`src/rtl/uart_tx_arb_if.sv`:
```
// -----------------------------------------------------------------------------
// uart_tx_arb_if
// Bundles the requester side (byte-valid/last/data with ack) and the uart_tx
// side (trmt/tx_data/tx_done) of the shared-transmitter arbiter.
//   req       : per-requester byte-valid, held until ack
//   req_last  : current byte is the last of its packet
//   req_data  : byte i in bits [8i+7:8i]
//   ack       : one-cycle capture pulse, one-hot
//   trmt      : one-cycle start pulse to uart_tx
//   tx_data   : byte presented to uart_tx
//   tx_done   : uart_tx completion pulse
// slave  : arbiter view.  master : requesters + transmitter view.
// -----------------------------------------------------------------------------
interface uart_tx_arb_if #(
   parameter int NUM_REQ = 4
);
   logic [NUM_REQ-1:0]   req;
   logic [NUM_REQ-1:0]   req_last;
   logic [8*NUM_REQ-1:0] req_data;
   logic [NUM_REQ-1:0]   ack;
   logic                 trmt;
   logic [7:0]           tx_data;
   logic                 tx_done;

   modport slave (
      input  req, req_last, req_data, tx_done,
      output ack, trmt, tx_data
   );

   modport master (
      output req, req_last, req_data, tx_done,
      input  ack, trmt, tx_data
   );
endinterface

```
`src/rtl/uart_tx_arb.sv`:
```
// -----------------------------------------------------------------------------
// uart_tx_arb
// Round-robin arbiter/sequencer sharing one uart_tx among NUM_REQ requesters.
// A grant is held for a whole packet; if the owner goes quiet mid-packet for
// TIMEOUT cycles the grant is forcibly released and timeout_err latches.
// Ports:
//   clk, rst_n   : clock, asynchronous active-low reset
//   bus          : uart_tx_arb_if.slave (requester and uart_tx handshakes)
//   busy         : a packet grant is active
//   owner        : index of the current or last owner
//   timeout_err  : sticky forced-release flag, cleared only by reset
// -----------------------------------------------------------------------------
module uart_tx_arb #(
   parameter int NUM_REQ = 4,
   parameter int TIMEOUT = 1024
) (
   input  logic               clk,
   input  logic               rst_n,
   uart_tx_arb_if.slave       bus,
   output logic               busy,
   output logic [2:0]         owner,
   output logic               timeout_err
);

   localparam int CNT_W = (TIMEOUT > 1) ? $clog2(TIMEOUT) : 1;
   localparam logic [CNT_W-1:0] CNT_MAX = CNT_W'(TIMEOUT - 1);

   typedef enum logic [1:0] {IDLE, LOAD, WAIT, HOLD} state_t;

   state_t            state_q, state_d;
   logic [2:0]        owner_q, owner_d;
   logic [2:0]        rr_ptr_q, rr_ptr_d;
   logic [7:0]        tx_data_q, tx_data_d;
   logic              last_q, last_d;
   logic [CNT_W-1:0]  cnt_q, cnt_d;
   logic              busy_q, busy_d;
   logic              terr_q, terr_d;

   // Requester vectors padded to the 8-requester maximum so a 3-bit index
   // always selects exactly one bit/byte regardless of NUM_REQ.
   logic [7:0]  req_x;
   logic [7:0]  last_x;
   logic [63:0] data_x;
   logic [7:0]  ack_x;

   assign req_x  = 8'(bus.req);
   assign last_x = 8'(bus.req_last);
   assign data_x = 64'(bus.req_data);

   // Increment that wraps at NUM_REQ, so non-power-of-2 counts work.
   function automatic logic [2:0] next_idx(input logic [2:0] p);
      return (int'(p) >= NUM_REQ - 1) ? 3'd0 : p + 3'd1;
   endfunction

   // Round-robin search: first set req bit at or above rr_ptr, wrapping.
   logic [2:0] win;
   logic       win_vld;
   logic [3:0] cand;

   always_comb begin
      win     = 3'd0;
      win_vld = 1'b0;
      cand    = 4'd0;
      for (int i = 0; i < NUM_REQ; i++) begin
         cand = 4'(rr_ptr_q) + 4'(i);
         if (cand >= 4'(NUM_REQ)) cand = cand - 4'(NUM_REQ);
         if (!win_vld && req_x[cand[2:0]]) begin
            win     = cand[2:0];
            win_vld = 1'b1;
         end
      end
   end

   always_comb begin
      state_d   = state_q;
      owner_d   = owner_q;
      rr_ptr_d  = rr_ptr_q;
      tx_data_d = tx_data_q;
      last_d    = last_q;
      cnt_d     = cnt_q;
      busy_d    = busy_q;
      terr_d    = terr_q;
      case (state_q)
         IDLE: begin
            if (win_vld) begin
               owner_d   = win;
               tx_data_d = data_x[{win, 3'b000} +: 8];
               last_d    = last_x[win];
               busy_d    = 1'b1;
               state_d   = LOAD;
            end
         end
         LOAD: state_d = WAIT;
         WAIT: begin
            if (bus.tx_done) begin
               if (last_q) begin
                  rr_ptr_d = next_idx(owner_q);
                  busy_d   = 1'b0;
                  state_d  = IDLE;
               end else if (req_x[owner_q]) begin
                  tx_data_d = data_x[{owner_q, 3'b000} +: 8];
                  last_d    = last_x[owner_q];
                  state_d   = LOAD;
               end else begin
                  cnt_d   = '0;
                  state_d = HOLD;
               end
            end
         end
         HOLD: begin
            // Owner's next byte wins over an expiring timeout.
            if (req_x[owner_q]) begin
               tx_data_d = data_x[{owner_q, 3'b000} +: 8];
               last_d    = last_x[owner_q];
               state_d   = LOAD;
            end else if (cnt_q == CNT_MAX) begin
               terr_d   = 1'b1;
               rr_ptr_d = next_idx(owner_q);
               busy_d   = 1'b0;
               state_d  = IDLE;
            end else begin
               cnt_d = cnt_q + CNT_W'(1);
            end
         end
         default: state_d = IDLE;
      endcase
   end

   // State/register boundary
   always_ff @(posedge clk or negedge rst_n) begin
      if (!rst_n) begin
         state_q   <= IDLE;
         owner_q   <= 3'd0;
         rr_ptr_q  <= 3'd0;
         tx_data_q <= 8'h00;
         last_q    <= 1'b0;
         cnt_q     <= '0;
         busy_q    <= 1'b0;
         terr_q    <= 1'b0;
      end else begin
         state_q   <= state_d;
         owner_q   <= owner_d;
         rr_ptr_q  <= rr_ptr_d;
         tx_data_q <= tx_data_d;
         last_q    <= last_d;
         cnt_q     <= cnt_d;
         busy_q    <= busy_d;
         terr_q    <= terr_d;
      end
   end

   assign ack_x       = 8'd1 << owner_q;
   assign bus.trmt    = (state_q == LOAD);
   assign bus.ack     = (state_q == LOAD) ? ack_x[NUM_REQ-1:0] : '0;
   assign bus.tx_data = tx_data_q;
   assign busy        = busy_q;
   assign owner       = owner_q;
   assign timeout_err = terr_q;

endmodule

```
`src/flat_wrapper.sv`:
```
// flat-port wrapper written by rule: the top's interface ports become plain ports
module uart_tx_arb_flat 
#(
   parameter int NUM_REQ = 4,
   parameter int TIMEOUT = 1024
)
  (clk, rst_n, busy, owner, timeout_err, bus_req, bus_req_last, bus_req_data, bus_tx_done, bus_ack, bus_trmt, bus_tx_data);
  uart_tx_arb_if #(.NUM_REQ(NUM_REQ)) bus_i ();
  input  logic clk;
  input  logic rst_n;
  output logic busy;
  output logic [2:0] owner;
  output logic timeout_err;
  input wire logic [$bits(bus_i.req)-1:0] bus_req;
  input wire logic [$bits(bus_i.req_last)-1:0] bus_req_last;
  input wire logic [$bits(bus_i.req_data)-1:0] bus_req_data;
  input wire logic [$bits(bus_i.tx_done)-1:0] bus_tx_done;
  output wire logic [$bits(bus_i.ack)-1:0] bus_ack;
  output wire logic [$bits(bus_i.trmt)-1:0] bus_trmt;
  output wire logic [$bits(bus_i.tx_data)-1:0] bus_tx_data;
  assign bus_i.req = bus_req;
  assign bus_i.req_last = bus_req_last;
  assign bus_i.req_data = bus_req_data;
  assign bus_i.tx_done = bus_tx_done;
  assign bus_ack = bus_i.ack;
  assign bus_trmt = bus_i.trmt;
  assign bus_tx_data = bus_i.tx_data;
  uart_tx_arb #(.NUM_REQ(NUM_REQ), .TIMEOUT(TIMEOUT)) u_core (.clk(clk), .rst_n(rst_n), .bus(bus_i), .busy(busy), .owner(owner), .timeout_err(timeout_err));
endmodule
```
`config.mk`:
```
export PLATFORM = asap7
export DESIGN_NAME = uart_tx_arb_flat
export DESIGN_NICKNAME = d
export VERILOG_FILES = /design/src/rtl/uart_tx_arb_if.sv /design/src/rtl/uart_tx_arb.sv /design/src/flat_wrapper.sv
export SDC_FILE = /design/constraint.sdc
export NUM_CORES = 1
export LEC_CHECK = 0
export BUFFER_PORTS_ARGS = -buffer_cell BUFx4_ASAP7_75t_R
export CORE_MARGIN = 0.5
export CORE_UTILIZATION = 56
export CORNER = TC
export CTS_CLUSTER_DIAMETER = 15
export CTS_CLUSTER_SIZE = 14
export DETAILED_ROUTE_END_ITERATION = 6
export GPL_ROUTABILITY_DRIVEN = 0
export HOLD_SLACK_MARGIN = 5.0
export PLACE_DENSITY = 0.88
export SETUP_SLACK_MARGIN = 15.0
export SLEW_MARGIN = 10
export SYNTH_ARGS = -nofsm -noshare
export SYNTH_HDL_FRONTEND = slang
export SYNTH_SLANG_ARGS = --single-unit
```
`constraint.sdc`:
```
# times in ps, capacitances in fF
create_clock -name clk -period 400 [get_ports clk]
set_clock_uncertainty 15 [all_clocks]
set_input_delay 40 -clock clk [delete_from_list [all_inputs] [get_ports clk]]
set_output_delay 40 -clock clk [all_outputs]
set_load 1 [all_outputs]
```
`asap7_excerpts/config.mk`:
```
# Some lines of asap7/config.mk
# The design's config.mk overrides what is set with ?=.
export DONT_USE_CELLS          = *x1p*_ASAP7* *xp*_ASAP7*
export DONT_USE_CELLS          += SDF* ICG*
export MIN_ROUTING_LAYER       ?= M2
export MIN_CLK_ROUTING_LAYER   ?= M4
export MAX_ROUTING_LAYER       ?= M7
```
`asap7_excerpts/tech.lef`:
```
# Some lines of asap7/lef/asap7_tech_1x_201209.lef
LAYER M1
  TYPE ROUTING ;
  DIRECTION VERTICAL ;
  PITCH 0.036 ;
  WIDTH 0.018 ;
END M1
LAYER M2
  TYPE ROUTING ;
  DIRECTION HORIZONTAL ;
  WIDTH 0.018 ;
  PITCH 0.045 0.036 ;
END M2
LAYER M3
  TYPE ROUTING ;
  DIRECTION VERTICAL ;
  PITCH 0.036 ;
  WIDTH 0.018 ;
END M3
LAYER M4
  TYPE ROUTING ;
  DIRECTION HORIZONTAL ;
  PITCH 0.048 ;
  WIDTH 0.024 ;
END M4
LAYER M5
  TYPE ROUTING ;
  DIRECTION VERTICAL ;
  PITCH 0.048 ;
  WIDTH 0.024 ;
END M5
LAYER M6
  TYPE ROUTING ;
  DIRECTION HORIZONTAL ;
  PITCH 0.064 ;
  WIDTH 0.032 ;
END M6
LAYER M7
  TYPE ROUTING ;
  DIRECTION VERTICAL ;
  PITCH 0.064 ;
  WIDTH 0.032 ;
  TYPE ROUTING ;
  DIRECTION VERTICAL ;
END M7
# Some lines of asap7/lef/asap7sc7p5t_28_R_1x_220121a.lef
SITE asap7sc7p5t
  CLASS CORE ;
  SIZE 0.054 BY 0.270 ;
END asap7sc7p5t
```
`asap7_excerpts/setRC.tcl`:
```
# Some lines of asap7/setRC.tcl
# Resistance in kohm and capacitance in fF, per um of wire. Final timing uses extracted values instead.
set_layer_rc -layer M2 -resistance 4.62311E-02 -capacitance 1.84542E-01
set_layer_rc -layer M3 -resistance 3.63251E-02 -capacitance 1.53955E-01
set_layer_rc -layer M4 -resistance 2.03083E-02 -capacitance 1.89434E-01
set_layer_rc -layer M5 -resistance 1.93005E-02 -capacitance 1.71593E-01
set_layer_rc -layer M6 -resistance 1.18619E-02 -capacitance 1.76146E-01
set_layer_rc -layer M7 -resistance 1.25311E-02 -capacitance 1.47030E-01
set_wire_rc -signal -resistance 3.23151E-02 -capacitance 1.73323E-01
set_wire_rc -clock -resistance 5.13971E-02 -capacitance 1.44549E-01
```
`asap7_excerpts/cells.lib`:
```
/* Parts of the Liberty data used for synthesis and timing (excerpt, values as in the source).
   Cells: for some kinds of gate, the type with the most total area after synthesis. It also covers
   part of the worst setup path after layout. Delay tables are given for some arcs of that path, cut
   to the rows and columns near its slews and loads. All files have the units and conditions of the
   first. Everything else is left out. */
/* asap7/lib/NLDM/asap7sc7p5t_AO_RVT_TT_nldm_211120.lib.gz */
library (asap7sc7p5t_AO_RVT_TT_nldm_211120) {
  delay_model : table_lookup;
  capacitive_load_unit (1,ff);
  leakage_power_unit : "1pW";
  time_unit : "1ps";
  voltage_unit : "1V";
  input_threshold_pct_fall : 50;
  input_threshold_pct_rise : 50;
  nom_temperature : 25;
  nom_voltage : 0.7;
  output_threshold_pct_fall : 50;
  output_threshold_pct_rise : 50;
  slew_lower_threshold_pct_fall : 10;
  slew_lower_threshold_pct_rise : 10;
  slew_upper_threshold_pct_fall : 90;
  slew_upper_threshold_pct_rise : 90;
  operating_conditions (PVT_0P7V_25C) {
    process : 1;
    temperature : 25;
    voltage : 0.7;
  }
  cell (AO21x1_ASAP7_75t_R) {
    area : 0.08748;
    leakage_power () {
      value : 121.333;
    }
    pin (Y) {
      direction : output;
      function : "(A1 * A2) + (B)";
      max_capacitance : 46.08;
    }
    pin (A1) {
      direction : input;
      capacitance : 0.556025;
    }
    pin (A2) {
      direction : input;
      capacitance : 0.57002;
    }
    pin (B) {
      direction : input;
      capacitance : 0.570737;
    }
  }
}
/* asap7/lib/NLDM/asap7sc7p5t_INVBUF_RVT_TT_nldm_220122.lib.gz */
library (asap7sc7p5t_INVBUF_RVT_TT_nldm_211120) {
  lu_table_template (delay_template_7x7_x1) {
    variable_1 : input_net_transition;
    variable_2 : total_output_net_capacitance;
  }
  cell (BUFx3_ASAP7_75t_R) {
    area : 0.08748;
    pin (Y) {
      direction : output;
      function : "A";
      max_capacitance : 92.16;
      timing () {
        related_pin : "A";
        timing_sense : positive_unate;
        timing_type : combinational;
        cell_fall (delay_template_7x7_x1) {
          index_1 ("20, 40, 80");
          index_2 ("2.88, 5.76, 11.52");
          values ( \
            "24.2364, 27.9728, 34.4761", \
            "30.5576, 34.4179, 41.1153", \
            "39.3076, 43.3931, 50.3196" \
          );
        }
      }
    }
    pin (A) {
      direction : input;
      capacitance : 0.62959;
    }
  }
  cell (BUFx4_ASAP7_75t_R) {
    area : 0.10206;
    pin (Y) {
      direction : output;
      function : "A";
      max_capacitance : 184.32;
      timing () {
        related_pin : "A";
        timing_sense : positive_unate;
        timing_type : combinational;
        cell_rise (delay_template_7x7_x1) {
          index_1 ("10, 20, 40");
          index_2 ("2.88, 5.76");
          values ( \
            "25.4088, 29.4016", \
            "28.9771, 32.7854", \
            "35.6106, 39.4194" \
          );
        }
      }
    }
    pin (A) {
      direction : input;
      capacitance : 0.538751;
    }
  }
  cell (INVx1_ASAP7_75t_R) {
    area : 0.04374;
    pin (Y) {
      direction : output;
      function : "!A";
      max_capacitance : 46.08;
      timing () {
        related_pin : "A";
        timing_sense : negative_unate;
        timing_type : combinational;
        cell_rise (delay_template_7x7_x1) {
          index_1 ("20, 40");
          index_2 ("5.76, 11.52");
          values ( \
            "32.4575, 55.0418", \
            "39.9619, 62.513" \
          );
        }
      }
    }
    pin (A) {
      direction : input;
      capacitance : 0.619928;
    }
  }
}
/* asap7/lib/NLDM/asap7sc7p5t_OA_RVT_TT_nldm_211120.lib.gz */
library (asap7sc7p5t_OA_RVT_TT_nldm_211120) {
  cell (OA211x2_ASAP7_75t_R) {
    area : 0.11664;
    leakage_power () {
      value : 158.446;
    }
    pin (Y) {
      direction : output;
      function : "(A1 * B * C) + (A2 * B * C)";
      max_capacitance : 92.16;
    }
    pin (A1) {
      direction : input;
      capacitance : 0.488092;
    }
    pin (A2) {
      direction : input;
      capacitance : 0.516908;
    }
    pin (B) {
      direction : input;
      capacitance : 0.393812;
    }
    pin (C) {
      direction : input;
      capacitance : 0.404454;
    }
  }
}
/* asap7/lib/NLDM/asap7sc7p5t_SEQ_RVT_TT_nldm_220123.lib */
library (asap7sc7p5t_SEQ_RVT_TT_nldm_220123) {
  lu_table_template (delay_template_7x7) {
    variable_1 : input_net_transition;
    variable_2 : total_output_net_capacitance;
  }
  cell (DFFASRHQNx1_ASAP7_75t_R) {
    area : 0.37908;
    leakage_power () {
      value : 288.555;
    }
    pin (QN) {
      direction : output;
      function : "IQN";
      max_capacitance : 46.08;
      timing () {
        related_pin : "CLK";
        timing_sense : non_unate;
        timing_type : rising_edge;
        cell_fall (delay_template_7x7) {
          index_1 ("40, 80");
          index_2 ("5.76, 11.52, 23.04");
          values ( \
            "91.4094, 113.046, 151.79", \
            "99.6339, 121.274, 160.028" \
          );
        }
      }
    }
    pin (CLK) {
      direction : input;
      capacitance : 0.462899;
    }
    pin (D) {
      direction : input;
      capacitance : 0.561679;
    }
    pin (RESETN) {
      direction : input;
      capacitance : 0.73979;
    }
    pin (SETN) {
      direction : input;
      capacitance : 1.07945;
    }
    ff (IQN,IQNN) {
      clear : "!SETN";
      clocked_on : "CLK";
      next_state : "!D";
      preset : "!RESETN";
    }
  }
}
/* asap7/lib/NLDM/asap7sc7p5t_SIMPLE_RVT_TT_nldm_211120.lib.gz */
library (asap7sc7p5t_SIMPLE_RVT_TT_nldm_211120) {
  lu_table_template (delay_template_7x7_x1) {
    variable_1 : input_net_transition;
    variable_2 : total_output_net_capacitance;
  }
  cell (AND3x1_ASAP7_75t_R) {
    area : 0.08748;
    pin (Y) {
      direction : output;
      function : "(A * B * C)";
      max_capacitance : 46.08;
      timing () {
        related_pin : "B";
        timing_sense : positive_unate;
        timing_type : combinational;
        cell_rise (delay_template_7x7_x1) {
          index_1 ("40, 80, 160");
          index_2 ("0.72, 1.44");
          values ( \
            "30.2558, 34.1009", \
            "36.0929, 39.9638", \
            "44.0733, 48.1499" \
          );
        }
      }
    }
    pin (A) {
      direction : input;
      capacitance : 0.589755;
    }
    pin (B) {
      direction : input;
      capacitance : 0.553015;
    }
    pin (C) {
      direction : input;
      capacitance : 0.55229;
    }
  }
}
```
After elaboration in Yosys (flattened, before gate mapping)
Index checks and enable logic that the tools add are counted.

Bits of input ports: 43. Output and inout port bits: 18. Register bits after elaboration: 29. Word-level logic and storage cells: 126.

Muxes and demuxes: 63. Reductions and logical operators: 17. $lt $le $gt $ge: 11. Eq/ne operators: 14. Shift operators: 3. Bitwise logic cells: 1. $add $sub $neg: 9.

Operators with widths (number): 64-bit by 7-bit indexed part select with 8-bit output (2); 10-bit 2-to-1 mux (5); 3-bit 2-to-1 mux (13); 8-bit 2-to-1 mux (4); 3-bit by 4-bit less-than comparator with 1-bit output, second input constant (6); 8-bit case mux with 3 select lines (1); 1-bit binary-select mux with 3-bit select (7); 1-bit 2-to-1 mux (21); 10-bit case mux with 2 select lines (1); 4-bit by 3-bit greater-or-equal comparator with 1-bit output, second input constant (3); 2-bit 2-to-1 mux (6); 6-bit AND reduction (2); 3-bit subtractor, second input constant (4); 10-bit by 1-bit adder with 10-bit output, second input constant (1); 10-bit == test, second input constant (1); 2-bit inequality test, second input constant (5); 3-bit by 2-bit adder with 4-bit output, second input constant (2); 2-bit by 1-bit inequality test with 1-bit output, second input constant (4); 2-bit case mux with 4 select lines (1); 4-bit AND reduction (2); 1-bit case mux with 3 select lines (2); 3-bit case mux with 2 select lines (1); 3-bit AND reduction (2); 5-bit AND reduction (1); other kinds (16) (21).

Longest topological paths before layout
Depth after elaboration: 18. Gate-level depth with buffers: 8. Gate-level depth less buffers: 6.

Least setup slack after synthesis
No wires, ideal clock.

Path kind: reg2reg. From: register u_core.cnt_q[0]. To: register u_core.cnt_q[5]. Setup slack: 93.0 ps. Arrival time: 263.9 ps. Setup time: 28.1 ps. Clock period less this slack: 307.0 ps. Path buffers: 3. Data required time: 356.9 ps. Stages on the path, launching flop included: 9. Cell sequence: DFFASRHQNx1 BUFx6f OR5x1 BUFx6f OA31x2 AO21x1 BUFx6f OA21x2 OAI21x1.

Cells in the longest elaborated chain, start to end: 4. Elaborated cells between the ends (all ways): 7. Those cells by class: add/sub (1); eq/ne (2); mux (3); reduce/logical (1).

Ends and longest elaborated chain: start, declared (line uart_tx_arb.sv:35) `logic [CNT_W-1:0] cnt_q, cnt_d;`; start signal, assigned (line uart_tx_arb.sv:146) `cnt_q <= cnt_d;`; 10-bit by 1-bit adder with 10-bit output (line uart_tx_arb.sv:122) `cnt_d = cnt_q + CNT_W'(1);`; 10-bit 2-to-1 mux (line uart_tx_arb.sv:116) `end else if (cnt_q == CNT_MAX) begin`; 10-bit 2-to-1 mux (line uart_tx_arb.sv:112) `if (req_x[owner_q]) begin`; 10-bit case mux with 2 select lines (line uart_tx_arb.sv:83) `case (state_q)`.

Parallel ways exist; a longest one is shown, timed or not. The select of a mux whose other input is x is not followed. A chain may end at the register's enable or synchronous reset.

Worst setup path in the final report
From: register u_core.owner_q[1] (netlist: u_core.owner[1]). To: output bus_ack[2].

Cells in the longest elaborated chain, start to end: 2.

Ends and longest elaborated chain: start, declared (line uart_tx_arb.sv:31) `logic [2:0] owner_q, owner_d;`; start signal, assigned (line uart_tx_arb.sv:142) `owner_q <= owner_d;`; 1-bit by 3-bit << shifter with 4-bit output (line uart_tx_arb.sv:152) `assign ack_x = 8'd1 << owner_q;`; 4-bit 2-to-1 mux (line uart_tx_arb.sv:154) `assign bus.ack = (state_q == LOAD) ? ack_x[NUM_REQ-1:0] : '0;`; end, declared (line flat_wrapper.sv:18) `output wire logic [$bits(bus_i.ack)-1:0] bus_ack;`.

Every way passes these cells.

Use of the excerpt's cells after synthesis
Cells by type: DFFASRHQNx1 (number 27, total area 10.235 um2); AO21x1 (number 47, total area 4.112 um2); OA211x2 (number 27, total area 3.149 um2); AND3x1 (number 15, total area 1.312 um2); INVx1 (number 30, total area 1.312 um2); BUFx3 (number 4, total area 0.350 um2); other types (25) (number 151, total area 15.615 um2); all cells (number 301, total area 36.086 um2).

Cell delays on the worst setup path of the routed design
With extracted wires. A load is pins plus wire; the timer also models wire resistance, so a delay can differ from the table's value at that load.

Path kind: reg2out. Launch clock arrival: 49.6 ps.

Arcs: DFFASRHQNx1 (timing arc CLK to QN, edge in and out rise to fall, input wire delay 0.0 ps, slew at the input 42.9 ps, load capacitance 8.47 fF, arc delay 101.2 ps); BUFx3 (timing arc A to Y, edge in and out fall to fall, input wire delay 1.8 ps, slew at the input 78.3 ps, load capacitance 8.23 fF, arc delay 45.4 ps); INVx1 (timing arc A to Y, edge in and out fall to rise, input wire delay 1.2 ps, slew at the input 26.8 ps, load capacitance 8.68 fF, arc delay 46.1 ps); AND3x1 (timing arc B to Y, edge in and out rise to rise, input wire delay 0.6 ps, slew at the input 82.7 ps, load capacitance 0.72 fF, arc delay 36.4 ps); BUFx4 (timing arc A to Y, edge in and out rise to rise, input wire delay 0.1 ps, slew at the input 14.3 ps, load capacitance 1.12 fF, arc delay 24.6 ps).

Arrival time: 306.9 ps. Data required time: 345.0 ps. Setup slack: 38.1 ps.

==> impl_metrics.json <==
{
  "outcome": "finished clean",
  "setup_tns_ps": 0,
  "leakage_uw": 0.0331,
  "dr.first_iter.drc_count": 76,
  "p_int_uw": 411,
  "clockPowerShare_pct": 6.0,
  "cp.arrival_ps": 307,
  "nets": 423,
  "layout_min_cycle_time_ps": 362,
  "grt_max_degree": 28,
  "place_inst": 431,
  "worstPathRequired_ps": 345,
  "clkLatencyLatePin_ps": 53,
  "pre_cts_ws_ps": 59.7,
  "wl_m4_um": 111,
  "wl_um": 765,
  "critPathKind": "reg2out",
  "cts-resized-gates": 0,
  "path_clk_slew_ps": 49,
  "max_slew.worst_pin.slew_ps": 124,
  "die_area_um2": 81.5,
  "min_path_type": "in2async",
  "setup_ws_ps": 38.1,
  "numPortBuffers": 59,
  "rows": 29,
  "yosysSeqAreaShare_pct": 28.4,
  "wire_per_inst_um": 1.75,
  "start_util_pct": 58.1,
  "path_max_fanout": 12,
  "pin_count": 61,
  "setup_viol": 0,
  "drive_above_1_share_pct": 42.5,
  "firstDrtPassIters": 4,
  "cts_num_sinks": 27,
  "cts_tree": "done",
  "drc": 0,
  "hold_violations": 0,
  "vias_per_cell": 7.22,
  "finalCritPeriodShare_pct": 90.5,
  "clk_path_buf_depth": 2,
  "dp_hpwl_um": 602,
  "rsz0062_at_grt": "no",
  "grt-ovfl-total": 0,
  "final_max_slew_viol_count": 0,
  "diodes": 0,
  "ir_drop_v": 0.00377,
  "fmax_mhz": 2760,
  "swShare_pct": 41.5,
  "htreeDepth": 1,
  "netlist_instances": 301,
  "die_width_um": 9.03,
  "postLayoutCoreUtil_pct": 71.1,
  "core_um2": 62.2,
  "switching_power_uw": 291,
  "cts_setup_buffers": 0,
  "syn_avg_cell_area_um2": 0.120,
  "grt_pass1_wl_um": 1250,
  "slew_headroom_pct": 61.3,
  "max_cap_viol_count": 0,
  "m3WireLength_um": 377,
  "power_density_mw_per_mm2": 15900,
  "ys_types": 31,
  "final_cells": 437,
  "comb_power_share_pct": 69.5,
  "drt-m2-wl_um": 255,
  "first_global_vias": 2848,
  "synthToLayoutAreaGrowth_pct": 22.5,
  "vias": 3157,
  "synth_area_um2": 36.1,
  "ys_warn_count": 1,
  "cts_buffers": 3,
  "seqPwrFrac_pct": 24.5,
  "cp-end-kind": "primary output",
  "grtUsageTotal_pct": 12.0,
  "die_h_um": 9.03,
  "ys_ff_latch": 27,
  "postRouteAntennaNets": 0,
  "start_kind": "flop",
  "ctsRootBufferMaster": "BUFx2"
}
## power groups by stage
stage | sequential, uW | clock (uW) | combinational, uW
2_1_floorplan | 159 | 0 | 423
3_3_place_gp | 173 | 0 | 480
3_5_place_dp | 175 | 0 | 484
4_1_cts | 172 | 42.4 | 486
5_1_grt | 175 | 44.8 | 507
6_report | 172 | 42.4 | 488
## flip-flops by register name (all words and copies together) (netlist names)
name                cells
u_core.cnt_q           10
u_core.bus.tx_data      8
u_core.owner            2
u_core.rr_ptr_q         2
u_core.state_q          2
u_core.busy             1
u_core.last_q           1
u_core.timeout_err      1
## layer usage
metal | GRT usage (%) | share of wire, % | up-vias
M7 | 0 | 0 | -
M6 | 0 | 0 | 0
M5 | 2.12 | 2.6 | 0
M4 | 2.87 | 15 | 40
M3 | 24.1 | 49 | 317
M2 | 29.0 | 33 | 1594
M1 | - | - | 1206
## cells by family (layout without fill, tap and decap cells)
| group | count (synthesis) | count (layout) | share of synthesized area, % |
|---|---|---|---|
| flip-flops | 27 | 27 | 28.4 |
| AO/OA/AOI/OAI | 137 | 137 | 41.1 |
| AND/OR/NAND/NOR | 80 | 80 | 20.4 |
| buffers and inverters | 55 | 107 | 9.94 |
| other | 2 | 28 | 0.242 |
## metrics by stage
| step | cell area [um2] | hold WS (ps) | total power, uW |
|---|---|---|---|
| floorplan | 37.2 | 3.84 | 583 |
| global placement | 43.6 | 38.7 | 654 |
| detailed placement | 43.6 | 38.7 | 659 |
| CTS | 44.2 | 18.5 | 700 |
| global route | 44.2 | 17.6 | 727 |
| finish | 44.2 | 15.0 | 702 |
## final timing paths
| kind | from | end | slack (ps) | depth (start not counted) |
|---|---|---|---|---|
| setup / recovery | u_core.owner[1] | bus_ack[2] | 38 | 4 |
| hold / removal | rst_n | u_core.rr_ptr_q[0] | 15 | 3 |
| setup reg to reg | u_core.owner[0] | u_core.bus.tx_data[7] | 50 | 5 |
| hold reg to reg | u_core.timeout_err | u_core.timeout_err | 40 | 1 |
| max in group asynchronous | rst_n | u_core.cnt_q[9] | 316 | 3 |
| min in group clk | bus_req_last[1] | u_core.last_q | 21 | 4 |
## cells in the final DEF (no fill, tap or decap), types with 3 or more instances in the layout
cell	count
OA21x2	27
AO221x1	11
AO21x1	47
DFFASRHQNx1	27
AND2x2	17
INVx1	30
TIEHIx1	27
BUFx4	59
BUFx2	5
AOI21x1	3
OR4x1	6
NOR2x1	9
INVx2	3
OR2x2	6
OR3x1	7
NAND2x2	3
BUFx3	9
OAI21x1	15
AND3x1	15
OA211x2	27
NAND2x1	15
## what timing repair did
action,4_1_cts,5_1_grt
hold buffers,2,0
endpoints found under the setup margin,0,0
hold endpoints to repair,27,0
## layout make-up
class,instances,area [um2]
multi-input cells,217,22.2
tie cells,28,1.22
fillers,342,18.0
inverters,33,1.49
repair buffers,70,6.95
well taps,58,1.69
flip-flops and latches,27,10.2
clock buffers,4,0.423
## cells in the mapped netlist
| cell type | n | area [um2] |
|---|---|---|
| OA31x2 | 1 | 0.219 |
| AO221x1 | 11 | 1.60 |
| AO21x1 | 47 | 4.11 |
| AOI22x1 | 1 | 0.146 |
| BUFx3 | 4 | 0.350 |
| INVx1 | 30 | 1.31 |
| INVx2 | 3 | 0.175 |
| NAND2x1 | 15 | 1.31 |
| AOI211x1 | 1 | 0.175 |
| OA33x2 | 1 | 0.146 |
| AO221x2 | 1 | 0.160 |
| OR5x1 | 1 | 0.117 |
| OR3x1 | 7 | 0.612 |
| AND2x2 | 17 | 1.49 |
| OR2x2 | 6 | 0.525 |
| NAND3x1 | 1 | 0.160 |
| BUFx2 | 12 | 0.875 |
| NAND2x2 | 3 | 0.437 |
| OAI22x1 | 1 | 0.146 |
| OA21x2 | 27 | 2.76 |
| OR4x1 | 6 | 0.612 |
| OA211x2 | 27 | 3.15 |
| NOR2x1 | 9 | 0.787 |
| DFFASRHQNx1 | 27 | 10.2 |
| TIEHIx1 | 1 | 0.0437 |
| OAI21x1 | 15 | 1.75 |
| TIELOx1 | 1 | 0.0437 |
| BUFx6f | 6 | 0.875 |
| AO21x2 | 1 | 0.102 |
| AND3x1 | 15 | 1.31 |
| AOI21x1 | 3 | 0.350 |
## worst max-delay path, cell delays in order (launching register included)
cell and delay, ps:
DFFASRHQNx1 101, BUFx3 45, INVx1 46, AND3x1 36
BUFx4 25
(Power assumes the default switching activity.)
